<file path="config.mk">
export PLATFORM = asap7
export DESIGN_NAME = booth_mac_seq
export DESIGN_NICKNAME = d
export VERILOG_FILES = /design/src/rtl/booth_mac_seq.sv
export SDC_FILE = /design/constraint.sdc
export NUM_CORES = 1
export LEC_CHECK = 0
export ABC_AREA = 1
export BUFFER_PORTS_ARGS = -buffer_cell BUFx2_ASAP7_75t_R
export CAP_MARGIN = 40
export CELL_PAD_IN_SITES_DETAIL_PLACEMENT = 1
export CELL_PAD_IN_SITES_GLOBAL_PLACEMENT = 2
export CORE_ASPECT_RATIO = 1.1
export CORE_UTILIZATION = 39
export CORNER = BC
export DETAILED_ROUTE_END_ITERATION = 7
export PLACE_DENSITY_LB_ADDON = 0.08
export REMOVE_ABC_BUFFERS = 1
export SETUP_SLACK_MARGIN = 30.0
export SYNTH_ARGS = -nofsm -noshare
export SYNTH_HDL_FRONTEND = slang
export SYNTH_SLANG_ARGS = --single-unit
export TNS_END_PERCENT = 1
</file>
<file path="constraint.sdc">
# times in ps, capacitances in fF
create_clock -name clk -period 780 [get_ports clk]
set_clock_uncertainty 15 [all_clocks]
set_input_delay 117 -clock clk [delete_from_list [all_inputs] [get_ports clk]]
set_output_delay 117 -clock clk [all_outputs]
set_load 5 [all_outputs]
</file>
<file path="src/rtl/booth_mac_seq.sv">
// booth_mac_seq: sequences one Booth multiplier job per operand pair and folds each product
// into a saturating accumulator, with a watchdog that aborts a job the multiplier never finishes.
module booth_mac_seq #(
    parameter int TIMEOUT = 31,
    parameter int ACC_W   = 24
) (
    input  logic             clk,
    input  logic             reset,
    input  logic             in_valid,
    output logic             in_ready,
    input  logic [7:0]       in_mplier,
    input  logic [7:0]       in_mpcand,
    input  logic             acc_clr,
    output logic [7:0]       mul_mplier,
    output logic [7:0]       mul_mpcand,
    output logic             mul_go,
    output logic             mul_reset,
    input  logic             mul_over,
    input  logic [15:0]      mul_pdt,
    output logic             out_valid,
    input  logic             out_ready,
    output logic [15:0]      out_pdt,
    output logic [ACC_W-1:0] out_acc,
    output logic             sat,
    output logic             err
);
    typedef enum logic [2:0] {IDLE, LOAD, GO, WAIT, ACC, OUT} state_t;
    state_t state, state_nx;
    logic [4:0]       cnt;
    logic [ACC_W-1:0] acc, base;
    logic [ACC_W:0]   sum;
    logic             clamp, timeout;

    assign timeout = cnt == 5'(TIMEOUT - 1);
    // clear takes effect before the add when both land in the ACC cycle
    assign base    = acc_clr ? '0 : acc;
    assign sum     = {base[ACC_W-1], base} + {{(ACC_W - 15){out_pdt[15]}}, out_pdt};
    assign clamp   = sum[ACC_W] ^ sum[ACC_W-1];
    assign out_acc = acc;

    always_ff @(posedge clk or posedge reset)
        if (reset) state <= IDLE;
        else       state <= state_nx;

    always_comb begin
        state_nx  = state;
        in_ready  = 1'b0;
        mul_reset = 1'b0;
        mul_go    = 1'b0;
        out_valid = 1'b0;
        case (state)
            IDLE: begin
                in_ready = 1'b1;
                state_nx = in_valid ? LOAD : IDLE;
            end
            LOAD: begin
                mul_reset = 1'b1;
                state_nx  = GO;
            end
            GO: begin
                mul_go   = 1'b1;
                state_nx = WAIT;
            end
            WAIT: state_nx = mul_over ? ACC : timeout ? IDLE : WAIT;
            ACC:  state_nx = OUT;
            OUT: begin
                out_valid = 1'b1;
                state_nx  = out_ready ? IDLE : OUT;
            end
            default: state_nx = IDLE;
        endcase
    end

    always_ff @(posedge clk or posedge reset)
        if (reset) begin
            cnt        <= '0;
            mul_mplier <= '0;
            mul_mpcand <= '0;
            out_pdt    <= '0;
            acc        <= '0;
            sat        <= 1'b0;
            err        <= 1'b0;
        end else begin
            if (state == IDLE && in_valid) begin
                mul_mplier <= in_mplier;
                mul_mpcand <= in_mpcand;
                err        <= 1'b0;
            end
            if (state == GO) cnt <= '0;
            else if (state == WAIT) cnt <= cnt + 5'd1;
            if (state == WAIT && mul_over) out_pdt <= mul_pdt;
            if (state == WAIT && !mul_over && timeout) err <= 1'b1;
            if (state == ACC) begin
                acc <= clamp ? (sum[ACC_W] ? {1'b1, {(ACC_W - 1){1'b0}}} : {1'b0, {(ACC_W - 1){1'b1}}})
                             : sum[ACC_W-1:0];
                sat <= (sat & ~acc_clr) | clamp;
            end else if (acc_clr) begin
                acc <= '0;
                sat <= 1'b0;
            end
        end
endmodule
</file>
==> impl_metrics.csv <==
group,metric,value,unit
status,status,"complete, no violations",
yosys,synthCells,579,
worst_setup_path,worstPathArrival,573,ps
route,vias_per_cell,6.175,
yosys,ys_types,29,
route,m3_wirelength,872,µm
hold_path,min_path_cells,2,
floorplan,start_util,0.3938,
floorplan,dieHeight,16.13,µm
floorplan,fp.coreArea,179.7,µm²
yosys,ys.flop_type,"DFFASRHQNx1",
global_route,grt.m2_usage,0.1690,
power_and_ir_drop,cellLeakagePower,45.09,nW
clock_tree,clkSinkCount,66,
power_and_ir_drop,intPower,0.0004808,W
worst_setup_path,timing.rr.end,"out_acc[7]",
yosys,syn-cell-area,70.76,µm²
layout,layout.nets,777,
layout,fin_area,84.70,µm²
placement,dpl.hpwl,1308,µm
timing,drv_slew,0,
floorplan,die_w,14.84,µm
global_route,grt_use_m3,0.1895,
route,drtPass1Iterations,4,
route,via_count,5224,
clock_tree,cts_root_buf,"BUFx4",
power_and_ir_drop,pwr-share-seq,0.240,
worst_setup_path,rr_worst_depth,13,
yosys,synthArstFlopShare,1.000,
timing,rsz0062_at_grt,"false",
power_and_ir_drop,p_comb_frac,0.647,
global_route,grt_max_degree,35,
timing,max_slew.worst_pin.slew,145.7,ps
worst_setup_path,endpoint_kind,"flip-flop",
yosys,yosysSeqAreaShare,0.3536,
clock_tree,clkTransAtPathRegs,18,ps
timing,finalHoldViolCount,0,
global_route,grt_pass1_wl,2648,µm
power_and_ir_drop,switchingPower,0.0004767,W
placement,place_ws,181.0,ps
global_route,overflow,0,
timing,max_freq,1798,MHz
clock_tree,clk_path_buf_depth,2,
placement,port_buffers,99,
power_and_ir_drop,max-vdd-ir-drop,1.584,mV
global_route,grt_pass1_vias,5439,
layout,final.fill_count,1316,
timing,min_period,556.2,ps
clock_tree,htreeDepth,3,
run,maxCapViolCount,0,
global_route,m4_usage,0.03034,
route,dr_wl_m4,105,µm
timing,setup_violations,0,
yosys,synth_seq_cells,66,
route,routed_wirelength,1640,µm
layout,syn2layout_area_growth,19.70,%
hold_path,hp-start,"err",
route,drt_iter0_drc,92,
floorplan,die_area,239.3,µm²
timing,hold_ws,32.01,ps
global_route,top_usage_layer,"M3",
worst_setup_path,required,797,ps
yosys,yosys_warnings,1,
placement,place_area,82.70,µm²
timing,postLayoutSetupSlackWorst,223.8,ps
floorplan,num_io_pins,100,
layout,diodes,0,
timing,tns,0,ps
hold_path,hp-class,"flip-flop to flip-flop",
clock_tree,post-cts-setup-buffers,0,
worst_setup_path,crit_type,"primary input to flip-flop",
clock_tree,cts_resized,0,
worst_setup_path,regToRegSetupSlack,297,ps
route,postRouteAntennaNets,0,
worst_setup_path,crit_fanout,23,
global_route,track_usage,0.08607,
worst_setup_path,cp-start-kind,"primary input",
worst_setup_path,worstSetupEndpoint,"out_acc[7]",
floorplan,num_rows,52,
route,m2Wirelength,607,µm
placement,gp_congestion,0.5583,
route,drc,0,
route,drt-wirelength-per-cell,1.939,µm
yosys,avgSynthCellArea,0.1222,µm²
power_and_ir_drop,clkPwrFrac,0.113,
clock_tree,clk_latency,47,ps
power_and_ir_drop,power.share.switching,0.4978,
worst_setup_path,reg2reg_from,"out_pdt[15]",
power_and_ir_drop,power.total,0.0009576,W
power_and_ir_drop,power_density,11310,nW/µm²
clock_tree,cts_tree,"built",
worst_setup_path,crit_start,"acc_clr",
clock_tree,cts_inserted_buffers,9,
timing,layout_worst_path_cycle_share,0.7131,
clock_tree,holdBufCountCts,0,
layout,drive_above_1_share,0.2588,
timing,slew_headroom,0.5448,
sequential cells by signal (all words and copies together), names as in the netlist:
signal      cells
mul_mplier      8
out_pdt        16
cnt             5
state           3
mul_mpcand      8
out_acc        24
err             1
sat             1
worst min-delay path by stage:
| stage | end | slack (ps) |
|---|---|---|
| CTS | err | 32 |
| finish | err | 32 |
| detailed placement | err | 32 |
| floorplan | cnt[3] | 35 |
| global placement | err | 31 |
| global route | err | 34 |
power by group through the flow:
stage               logic (W)  registers, W  clock network, W
floorplan            0.000507      0.000228                 0
finish               0.000620      0.000230          0.000108
CTS                  0.000626      0.000231          0.000111
global placement     0.000616      0.000233                 0
detailed placement   0.000624      0.000234                 0
global route         0.000651      0.000233          0.000114
cells in the final DEF (no fill, tap or decap):
cell type	instances
INVx1	105
BUFx2	100
NOR2x1	69
AO21x1	66
DFFASRHQNx1	66
TIEHIx1	66
AOI21x1	53
AND3x1	44
NAND2x1	40
AND2x2	29
OAI21x1	29
XOR2x2	18
NOR2x2	9
BUFx4	9
OA21x2	8
OR2x2	4
BUFx12	3
AO32x1	2
XNOR2x2	2
INVx2	2
XOR2x1	2
FAx1	2
BUFx8	2
BUFx6f	2
OR5x1	1
NOR3x1	1
AND2x4	1
AOI221x1	1
AOI211x1	1
NAND3x1	1
OR3x1	1
INVx5	1
INVx4	1
BUFx16f	1
worst max-delay path, stage by stage:
cell and delay, ps:
BUFx2 56, NOR2x1 33, AND2x2 28, NOR2x1 20, AND2x2 23, NAND2x1 8, NOR2x1 9, NAND2x1 8
NAND2x1 14, AOI21x1 13, OAI21x1 17, FAx1 39, XNOR2x2 49, INVx1 66, OAI21x1 18, AO21x1 21
AOI21x1 9
routing by layer:
layer,vias up,part of all wire
M7,-,0
M6,0,0
M5,0,0.034
M4,58,0.064
M3,176,0.53
M2,2919,0.37
M1,2071,-
cells by family (layout without fill, tap and decap cells):
kind of cell               count (synthesis)  after routing  synth area share
buffers and inverters                    128            226           0.09479
xor gates and xnor gates                  22             22           0.05028
DFF                                       66             66            0.3536
other                                      1             66         0.0006182
and+or+nand+nor                          200            200            0.2580
adders and majority gates                  2              2          0.005770
AOI/OAI and AO/OA                        160            160            0.2370
cell type report:
type                            instances  area (µm²)  area share
Clock inverter                          2      0.1895    0.002238
Multi-Input combinational cell        384       38.99      0.4603
Timing Repair Buffer                  103       8.063     0.09520
Sequential cell                        66       25.02      0.2954
Tie cell                               66       2.887     0.03409
Tap cell                              104       3.033     0.03581
Inverter                              107       4.709     0.05560
Clock buffer                           14       1.808     0.02135
synth_stat cells, types with 2 or more instances:
master       instances  share of area
XOR2x1               2         0.0049
OAI21x1             29          0.048
BUFx6f               4         0.0082
XNOR2x2              2         0.0045
OA21x2               8          0.012
NOR2x2               9          0.019
XOR2x2              18          0.041
AND2x2              29          0.036
OR2x2                4         0.0049
DFFASRHQNx1         66           0.35
INVx1              106          0.066
AO32x1               2         0.0033
AO21x1              66          0.082
AND3x1              44          0.054
NAND2x1             40          0.049
AOI21x1             53          0.087
BUFx2               16          0.016
NOR2x1              69          0.085
FAx1                 2         0.0058
per-stage QoR:
stage / cells / utilization
6_report: 846 / 0.4714
5_1_grt: 846 / 0.4714
4_1_cts: 846 / 0.4714
3_5_place_dp: 830 / 0.4602
3_3_place_gp: 826 / 0.4555
2_1_floorplan: 623 / -
(Power assumes the default switching activity.)
